[config.mk]
export PLATFORM = ihp-sg13g2
export DESIGN_NAME = line_rng_ctrl
export DESIGN_NICKNAME = d
export VERILOG_FILES = /design/src/rtl/line_rng_ctrl.sv
export SDC_FILE = /design/constraint.sdc
export NUM_CORES = 1
export LEC_CHECK = 0
export BUFFER_PORTS_ARGS = -buffer_cell sg13g2_buf_1
export CAP_MARGIN = 20
export CORE_MARGIN = 30
export CORE_UTILIZATION = 50
export CTS_CLUSTER_SIZE = 6
export DETAILED_ROUTE_END_ITERATION = 7
export GPL_ROUTABILITY_DRIVEN = 0
export GPL_TIMING_DRIVEN = 0
export PLACE_DENSITY = 0.69
export SLEW_MARGIN = 20
export SYNTH_ARGS = -nofsm -noshare
export SYNTH_HDL_FRONTEND = slang
export SYNTH_SLANG_ARGS = --single-unit
[constraint.sdc]
create_clock -name clk -period 2.5 [get_ports clk]
set_input_delay 0.625 -clock clk [delete_from_list [all_inputs] [get_ports clk]]
set_output_delay 0.625 -clock clk [all_outputs]
set_load 0.05 [all_outputs]
[src/rtl/line_rng_ctrl.sv]
// Line/frame range controller: sequences active-pixel and blanking intervals for one frame per start request.
// Optional error flag for ignored start requests is enabled by defining LINE_RNG_CTRL_ERR_EN.
module line_rng_ctrl #(
    parameter int unsigned HSZ_WD = 12,
    parameter int unsigned VSZ_WD = 12,
    parameter int unsigned BLK_WD = 8
) (
    input  logic              clk,
    input  logic              rst,
    input  logic              i_start,
    input  logic [HSZ_WD-1:0] i_hsize,
    input  logic [VSZ_WD-1:0] i_vsize,
    input  logic [BLK_WD-1:0] i_hblk,
    input  logic              i_hold,
`ifdef LINE_RNG_CTRL_ERR_EN
    input  logic              i_err_clr,
    output logic              o_err,
`endif
    output logic              o_href,
    output logic              o_hstr,
    output logic              o_hend,
    output logic              o_vstr,
    output logic              o_vend,
    output logic              o_busy,
    output logic              o_done
);

    localparam int unsigned BCW = BLK_WD + 1;

    typedef enum logic [3:0] {
        S_IDLE = 4'b0001,
        S_HACT = 4'b0010,
        S_HBLK = 4'b0100,
        S_DONE = 4'b1000
    } state_t;

    state_t            r_state;
    state_t            w_state_nxt;
    logic [HSZ_WD-1:0] r_hsize;
    logic [VSZ_WD-1:0] r_vsize;
    logic [BLK_WD-1:0] r_hblk;
    logic [HSZ_WD-1:0] r_pix;
    logic [VSZ_WD-1:0] r_line;
    logic [BLK_WD-1:0] r_bcnt;

    logic              w_size_ok;
    logic              w_accept;
    logic              w_pix_last;
    logic              w_line_last;
    logic [BCW-1:0]    w_bcnt_inc;
    logic              w_blk_last;

    assign w_size_ok   = (i_hsize != '0) && (i_vsize != '0);
    assign w_accept    = i_start && w_size_ok && (r_state == S_IDLE);
    assign w_pix_last  = (r_pix == (r_hsize - HSZ_WD'(1)));
    assign w_line_last = (r_line == (r_vsize - VSZ_WD'(1)));
    // Blank length is max(hblk,1): a zero field still gives one blank cycle.
    assign w_bcnt_inc  = {1'b0, r_bcnt} + BCW'(1);
    assign w_blk_last  = (w_bcnt_inc >= {1'b0, r_hblk});

    // State register
    always_ff @(posedge clk) begin
        if (rst) begin
            r_state <= S_IDLE;
        end else begin
            r_state <= w_state_nxt;
        end
    end

    // Next-state logic
    always_comb begin
        w_state_nxt = r_state;
        case (r_state)
            S_IDLE: begin
                if (w_accept) begin
                    w_state_nxt = S_HACT;
                end
            end
            S_HACT: begin
                if (w_pix_last) begin
                    w_state_nxt = w_line_last ? S_DONE : S_HBLK;
                end
            end
            S_HBLK: begin
                if (w_blk_last && !i_hold) begin
                    w_state_nxt = S_HACT;
                end
            end
            S_DONE:  w_state_nxt = S_IDLE;
            default: w_state_nxt = S_IDLE;
        endcase
    end

    // Config latch and pixel/line/blank counters
    always_ff @(posedge clk) begin
        if (rst) begin
            r_hsize <= '0;
            r_vsize <= '0;
            r_hblk  <= '0;
            r_pix   <= '0;
            r_line  <= '0;
            r_bcnt  <= '0;
        end else begin
            case (r_state)
                S_IDLE: begin
                    if (w_accept) begin
                        r_hsize <= i_hsize;
                        r_vsize <= i_vsize;
                        r_hblk  <= i_hblk;
                        r_pix   <= '0;
                        r_line  <= '0;
                        r_bcnt  <= '0;
                    end
                end
                S_HACT: begin
                    if (w_pix_last) begin
                        r_pix  <= '0;
                        r_bcnt <= '0;
                        if (!w_line_last) begin
                            r_line <= r_line + VSZ_WD'(1);
                        end
                    end else begin
                        r_pix <= r_pix + HSZ_WD'(1);
                    end
                end
                S_HBLK: begin
                    // Saturates so an arbitrarily long hold cannot wrap the count.
                    if (!w_blk_last) begin
                        r_bcnt <= r_bcnt + BLK_WD'(1);
                    end
                end
                default: begin
                end
            endcase
        end
    end

    assign o_href = (r_state == S_HACT);
    assign o_hstr = o_href && (r_pix == '0);
    assign o_hend = o_href && w_pix_last;
    assign o_vstr = o_hstr && (r_line == '0);
    assign o_vend = o_hend && w_line_last;
    assign o_busy = (r_state != S_IDLE);
    assign o_done = (r_state == S_DONE);

`ifdef LINE_RNG_CTRL_ERR_EN
    logic r_err;

    // Sticky flag for a start request that was dropped; set wins over clear.
    always_ff @(posedge clk) begin
        if (rst) begin
            r_err <= 1'b0;
        end else if (i_start && (!w_size_ok || (r_state != S_IDLE))) begin
            r_err <= 1'b1;
        end else if (i_err_clr) begin
            r_err <= 1'b0;
        end
    end

    assign o_err = r_err;
`endif

endmodule
=== Yosys cells after proc, flatten, opt, wreduce, memory -nomap -nowiden ===
Cells that the tools add are included.

* Output and inout bits: 7
* Register bits: 68
* Bits of input ports: 36

* Eq/ne operators: 12
* Add/subtract/negate cells: 6
* $lt $le $gt $ge: 1
* Multiplexer cells: 15
* Reductions and logical operators: 20

{| class="wikitable"
|+ Operators by type and width
! kind !! number
|-
| $mux W12 || 4
|-
| $pmux W12 S2 || 2
|-
| $add A12 B1 Y12 const B || 2
|-
| $eq A12 B12 Y1 || 2
|-
| $logic_not A12 Y1 || 2
|-
| $mux W8 || 3
|-
| $pmux W8 S3 || 1
|-
| $reduce_bool A12 Y1 || 2
|-
| $sub A12 B1 Y12 const B || 2
|-
| $mux W4 || 4
|-
| $pmux W4 S3 || 1
|-
| $add A8 B1 Y9 const B || 1
|-
| $ge A9 B8 Y1 || 1
|-
| $add A8 B1 Y8 const B || 1
|-
| $logic_and A1 B1 Y1 || 8
|-
| $ne A2 B2 Y1 const B || 4
|-
| $reduce_and A4 Y1 || 2
|-
| $eq A4 B1 Y1 const B || 1
|-
| $eq A4 B2 Y1 const B || 1
|-
| $eq A4 B3 Y1 const B || 1
|-
| $eq A4 B4 Y1 const B || 1
|-
| $ne A4 B1 Y1 const B || 1
|-
| $reduce_and A2 Y1 || 2
|-
| $reduce_and A3 Y1 || 1
|-
| 4 further kinds || 4
|}

=== Depth between registers and ports, before layout ===
Gate-level depths: netlist of the first run.

* Depth in word-level cells: 6
* Mapped depth: 14
* Gate-level depth less buffers: 10

=== Least setup slack after synthesis of the first run ===
No wires, ideal clock.

* Path type: reg-to-output
* Start point: register r_hsize[0]
* End point: output port o_vend
* Data arrival time: 1.668 ns
* Stages on the path, launching flop included: 12
* Required time: 1.875 ns
* Setup slack: 0.207 ns
* Cells stage by stage: dfrbpq_1 > buf_4 > or4_1 > buf_4 > nor4_2 > xnor2_1 > nand4_1 > a221oi_1 > and3_1 > buf_8 > inv_1 > nor2_1

* Word-level cells in the longest chain between the ends: 4

{| class="wikitable"
|+ RTL lines
! what !! line !! text
|-
| start, declared || 39 || <nowiki>logic [HSZ_WD-1:0] r_hsize;</nowiki>
|-
| start signal, assigned || 107 || <nowiki>r_hsize <= i_hsize;</nowiki>
|-
| $sub A12 B1 Y12 || 55 || <nowiki>assign w_pix_last = (r_pix == (r_hsize - HSZ_WD'(1)));</nowiki>
|-
| $eq A12 B12 Y1 || 55 ||
|-
| $logic_and A1 B1 Y1 || 140 || <nowiki>assign o_hend = o_href && w_pix_last;</nowiki>
|-
| net o_hend || 21 || <nowiki>output logic o_hend,</nowiki>
|-
| $logic_and A1 B1 Y1 || 142 || <nowiki>assign o_vend = o_hend && w_line_last;</nowiki>
|-
| end, declared || 23 || <nowiki>output logic o_vend,</nowiki>
|}

The timed path passes the listed nets, and every way through them passes these cells.

=== Worst setup path in the final report of the first run ===
* Start point: register r_hsize[2]
* End point: output port o_vend

* Word-level cells in the longest chain between the ends: 4

{| class="wikitable"
|+ RTL lines
! what !! line
|-
| $sub A12 B1 Y12 || 55
|-
| $eq A12 B12 Y1 || 55
|-
| $logic_and A1 B1 Y1 || 140
|-
| $logic_and A1 B1 Y1 || 142
|}

Every way passes these cells.

==> results of run 1 <==
## what timing repair did
| action | CTS | global route |
|---|---|---|
| gates resized for setup | 41 | 9 |
| gates cloned | 0 | 0 |
| setup endpoints to repair | 4 | 29 |
| hold buffers | 0 | 0 |
| setup buffers | 26 | 4 |
| pin swaps | 15 | 6 |
## routing by layer
metal / track usage / vias to the layer above / share of wire
Metal3: 0.112 / 116 / 0.44
Metal2: 0.174 / 2115 / 0.53
Metal1: - / 2524 / -
Metal5: 0 / - / 0
Metal4: 0.00145 / 0 / 0.035
## power by group
group	switching, mW	total, mW	internal [mW]
clock	0.337	0.834	0.497
sequential	0.0440	1.62	1.58
combinational	0.425	0.747	0.322
total	0.806	3.20	2.39
## critical path, stage by stage (launching register included)
cell      delay, ns
dfrbpq_2       0.18
or4_1          0.22
buf_8          0.09
or3_1          0.17
xor2_1         0.10
nand3b_1       0.11
a221oi_1       0.23
and3_1         0.18
buf_8          0.09
buf_16         0.07
inv_8          0.02
nor2_2         0.08
buf_8          0.11
## flip-flops by register name, summed over array words and instances, names as in the netlist
signal and cells:
r_bcnt 8, r_hblk 8, r_hsize 12, r_line 12, r_pix 12, r_state 4
r_vsize 12
## cells by family (layout without fill, tap and decap cells)
kind of cell	count (synthesis)	after routing	synth area share
buf+inv	83	196	0.0842
flops	68	68	0.384
xor+xnor	22	22	0.0368
mux	5	5	0.0105
other cells	1	68	0.000837
simple gates	297	297	0.310
compound gates	151	151	0.173
## through the flow
stage	total power, mW	setup WS [ns]	utilization	instance area, µm²	TNS [ns]
6_report	3.20	-0.122	0.623	10500	-0.217
5_1_grt	3.35	-0.249	0.623	10500	-0.681
4_1_cts	3.20	-0.0886	0.623	10500	-0.563
3_5_place_dp	2.30	-0.195	0.572	9630	-0.195
3_3_place_gp	2.25	0.0421	0.561	9450	0
2_1_floorplan	2.12	0.207	-	9150	0
## placed cells by master, fill, tap and decap left out, drive strengths merged
master / instances
o21ai: 50
nand2: 83
inv: 37
and4: 4
nand3: 24
xor2: 7
nor4: 19
or2: 10
xnor2: 15
nand4: 17
nor3: 14
and2: 16
a21oi: 68
mux2: 5
a22oi: 15
and3: 7
or3: 9
dfrbpq: 68
or4: 2
nor2: 55
tiehi: 68
a221oi: 15
nand2b: 8
nand3b: 7
nor2b: 22
a21o: 3
buf: 159
## worst max path at each step
stage / endpoint / cells after the start / slack (ns)
5_1_grt: o_vend / 12 / -0.25
6_report: o_vend / 12 / -0.12
3_3_place_gp: o_vend / 12 / 0.04
3_5_place_dp: o_vend / 13 / -0.20
4_1_cts: o_vend / 12 / -0.09
2_1_floorplan: o_vend / 11 / 0.21
## cell type report
type,instances,area [µm²]
sequential,68,3340
clock buffer,17,392
multi-input combinational,475,4640
fill,933,6350
clock inverter,12,65.3
inverter,25,151
tie,68,494
timing repair buffer,87,795
buffer,55,621
==> results.json, run 1 <==
{
  "start_util": 0.515,
  "grt_max_degree": 17,
  "relSlewSlack": 0.887,
  "maxCapViolCount": 0,
  "hold_depth": 2,
  "drive_above_1_share": 0.0929,
  "finalCriticalPeriod_ns": 2.62,
  "crit_fanout": 4,
  "setup_violations": 3,
  "worstPathArrival_ns": 2.00,
  "routedWlPerCell_um": 23.1,
  "cts_buffers": 17,
  "htreeDepth": 4,
  "clk_pin_slew_ns": 0.03,
  "status": "finished, violations left",
  "synth_area_leaders": "dfrbpq_1, a21oi_1, nand2_1",
  "cp-end-kind": "output port",
  "n_antenna_cell": 0,
  "postSynthAreaPerCell_um2": 13.8,
  "synthDistinctLibCells": 40,
  "worst_pin_slew_ns": 0.283,
  "p_leak_nw": 442,
  "drv_fanout": 1,
  "coreArea_um2": 16800,
  "cts_tree": "built",
  "hold_path_startpoint": "r_vsize[11]",
  "skew_ns": 0.00799,
  "yosysTopAreaCell": "dfrbpq_1",
  "syn2layout_area_growth_pct": 21.1,
  "startpoint_type": "flop",
  "netlist_area_um2": 8670,
  "synthFlopType": "dfrbpq_1",
  "power_density_nw_per_um2": 305,
  "worst_slack_ns": -0.122,
  "r2r_cells": 16,
  "metal4_length_um": 653,
  "fin_crit_sh": 1.05,
  "r2r-start": "r_hsize[2]",
  "crit_type": "flop to output port",
  "cp.required_ns": 1.88,
  "io_pins": 43,
  "dp.cells": 759,
  "dieHeight_um": 192,
  "routed_wl_um": 18600,
  "max_clock_freq_mhz": 381,
  "die_w_um": 192,
  "ys_seq_elements": 68,
  "yosys_warnings": 1,
  "netlist.area_leader.share": 0.384,
  "first_global_vias": 4799,
  "hold_path_end": "r_vsize[11]",
  "hold_path_class": "flop to flop",
  "seq_area_frac_synth": 0.384,
  "wl_metal2_um": 9780,
  "rsz0062_at_grt": "yes",
  "drv_slew": 0,
  "r2r_slack_ns": -0.01,
  "final_nets": 833,
  "clockRootBuffer": "buf_4",
  "grt_pass1_wl_um": 30200,
  "cts.sink_count": 68,
  "drt_iter0_markers": 245,
  "nWellTaps": 0,
  "yosysMostFrequentCell": "nand2_1",
  "peakVddDrop_mv": 5.73,
  "violations": "fanout limit, setup timing",
  "clockBufferDepth": 2,
  "startpoint": "r_hsize[2]",
  "dieArea_um2": 36700,
  "drtPass1Iterations": 4,
  "layout.cells.non_filler": 807,
  "viasPerCell": 5.89,
  "hold_slack_ns": 0.312,
  "antenna_found_initial": 0,
  "track_usage": 0.0700,
  "port_buffers": 41,
  "overflow": 0,
  "clock_latency_ns": 0.34,
  "synth_cells": 627,
  "hold_viol": 0,
  "r2r-end": "r_line[11]",
  "num_rows": 34,
  "drc": 0,
  "ant_nets": 0,
  "post-dp-hpwl_um": 14500,
  "netlist_top_cells_count": "nand2_1, dfrbpq_1, a21oi_1",
  "wl_metal3_um": 8200,
  "vias": 4755
}
Note: power is estimated with default switching activity, not from simulation.
==> run 2, diff against run 1 <==
--- a/config.mk
+++ b/config.mk
@@ -13,6 +13,7 @@
 export DETAILED_ROUTE_END_ITERATION = 7
 export GPL_ROUTABILITY_DRIVEN = 0
 export GPL_TIMING_DRIVEN = 0
+export MAX_ROUTING_LAYER = Metal4
 export PLACE_DENSITY = 0.69
 export SLEW_MARGIN = 20
 export SYNTH_ARGS = -nofsm -noshare
==> results.json, run 2 (synthesized netlist as in run 1, its figures left out) <==
{
  "drv_slew": 0,
  "dieArea_um2": 36700,
  "die_w_um": 192,
  "grt_max_degree": 17,
  "dieHeight_um": 192,
  "max_clock_freq_mhz": 378,
  "worstPathArrival_ns": 2.02,
  "nWellTaps": 0,
  "track_usage": 0.0971,
  "htreeDepth": 4,
  "cts_buffers": 17,
  "drive_above_1_share": 0.0929,
  "cts_tree": "built",
  "p_leak_nw": 442,
  "clk_pin_slew_ns": 0.03,
  "fillers": 933,
  "antenna_found_initial": 0,
  "crit_type": "flop to output port",
  "clock_latency_ns": 0.34,
  "cts_hold_buf": 0,
  "hold_path_class": "flop to flop",
  "rsz0062_at_grt": "yes",
  "peakVddDrop_mv": 5.77,
  "setup_violations": 3,
  "relSlewSlack": 0.887,
  "timing.critical_path.slowest_stage_cell": "a221oi_1",
  "port_buffers": 41,
  "routed_wl_um": 18600,
  "finalCriticalPeriod_ns": 2.65,
  "hold_viol": 0,
  "skew_ns": 0.00649,
  "wl_metal2_um": 9670,
  "io_pins": 43,
  "first_global_vias": 4847,
  "coreArea_um2": 16800,
  "start_util": 0.515,
  "violations": "fanout limit, setup timing",
  "drtPass1Iterations": 4,
  "cp-end-kind": "output port",
  "drc": 0,
  "fin_crit_sh": 1.06,
  "drv_fanout": 1,
  "final_util": 0.623,
  "n_antenna_cell": 0,
  "place_ws_ns": -0.195,
  "overflow": 0,
  "clockBufferDepth": 2,
  "layout_common_cells": "buf_1, nand2_1, tiehi",
  "cp_num_buf_inv": 5,
  "status": "finished, violations left",
  "ant_nets": 0,
  "metal4_length_um": 793,
  "post-dp-hpwl_um": 14500,
  "startpoint_type": "flop",
  "clockRootBuffer": "buf_4",
  "routedWlPerCell_um": 23.1,
  "power_density_nw_per_um2": 305,
  "crit_path_max_incr_delay_ns": 0.25,
  "crit_fanout": 4,
  "cts.sink_count": 68,
  "maxCapViolCount": 0,
  "num_rows": 34,
  "viasPerCell": 5.92,
  "worst_slack_ns": -0.148,
  "cp_top_family": "simple AND/OR/NAND/NOR gates",
  "wl_metal3_um": 8180,
  "worst_path_most_repeated_cell": "buf_8",
  "final_nets": 833,
  "crit_chain": "or4_1 -> buf_8 -> or3_1 -> xor2_1 -> nand3b_1 -> a221oi_1 -> and3_1 -> buf_8 -> buf_16 -> inv_8 -> nor2_2 -> buf_8",
  "syn2layout_area_growth_pct": 21.1,
  "grt_pass1_wl_um": 30200,
  "vias": 4781,
  "worst_pin_slew_ns": 0.283,
  "drt_iter0_markers": 214,
  "cp.required_ns": 1.88,
  "final_common_cell": "buf_1"
}
[run 2: metal layers]
| metal | track usage | up-vias | part of all wire |
|---|---|---|---|
| Metal1 | - | 2528 | - |
| Metal2 | 0.176 | 2117 | 0.52 |
| Metal3 | 0.110 | 136 | 0.44 |
| Metal4 | 0.00145 | 0 | 0.043 |
| Metal5 | - | - | 0 |
[run 2: layout make-up]
type	instances	area, µm²	share of cell area
Tie cell	68	494	0.0470
Buffer	55	621	0.0591
Inverter	25	151	0.0143
Sequential cell	68	3340	0.318
Clock inverter	12	65.3	0.00622
Clock buffer	17	392	0.0373
Timing Repair Buffer	87	795	0.0757
Multi-Input combinational cell	475	4640	0.442
[run 2: through the flow]
step | total power [mW] | instance area, µm² | hold WS (ns) | std cells | setup TNS (ns)
finish | 3.20 | 10500 | 0.313 | 807 | -0.255
global route | 3.35 | 10500 | 0.335 | 807 | -0.669
CTS | 3.20 | 10500 | 0.319 | 812 | -0.563
detailed placement | 2.30 | 9630 | 0.309 | 759 | -0.195
global placement | 2.25 | 9450 | 0.296 | 735 | 0
floorplan | 2.12 | 9150 | 0.278 | 694 | 0
[run 2: repair_timing]
action	CTS	global route
resized for setup	41	9
setup endpoints to repair	4	29
pin swaps	15	6
setup buffers	26	4
[run 2: worst paths after layout]
check	endpoint	startpoint	depth (start not counted)	slack, ns
worst max-delay path	o_vend	r_hsize[2]	12	-0.15
worst min-delay path	r_vsize[11]	r_vsize[11]	2	0.31
worst min register to register	r_vsize[11]	r_vsize[11]	2	0.31
worst max register to register	r_line[11]	r_hsize[2]	16	-0.01
[run 2: worst reg2reg max path: stages (launching register included)]
cell and delay [ns]:
dfrbpq_2 0.18, or4_1 0.22, buf_8 0.09, or3_1 0.17, xor2_1 0.10, nand3b_1 0.11
a221oi_1 0.25, and3_1 0.19, buf_8 0.09, buf_16 0.07, buf_1 0.18, nand2_1 0.10
buf_4 0.10, buf_1 0.14, nor2_2 0.12, nand3_1 0.10, a221oi_1 0.16
[run 2: power breakdown]
group / switching, mW / internal (mW)
combinational: 0.425 / 0.322
clock: 0.338 / 0.497
sequential: 0.0439 / 1.58
total: 0.807 / 2.39
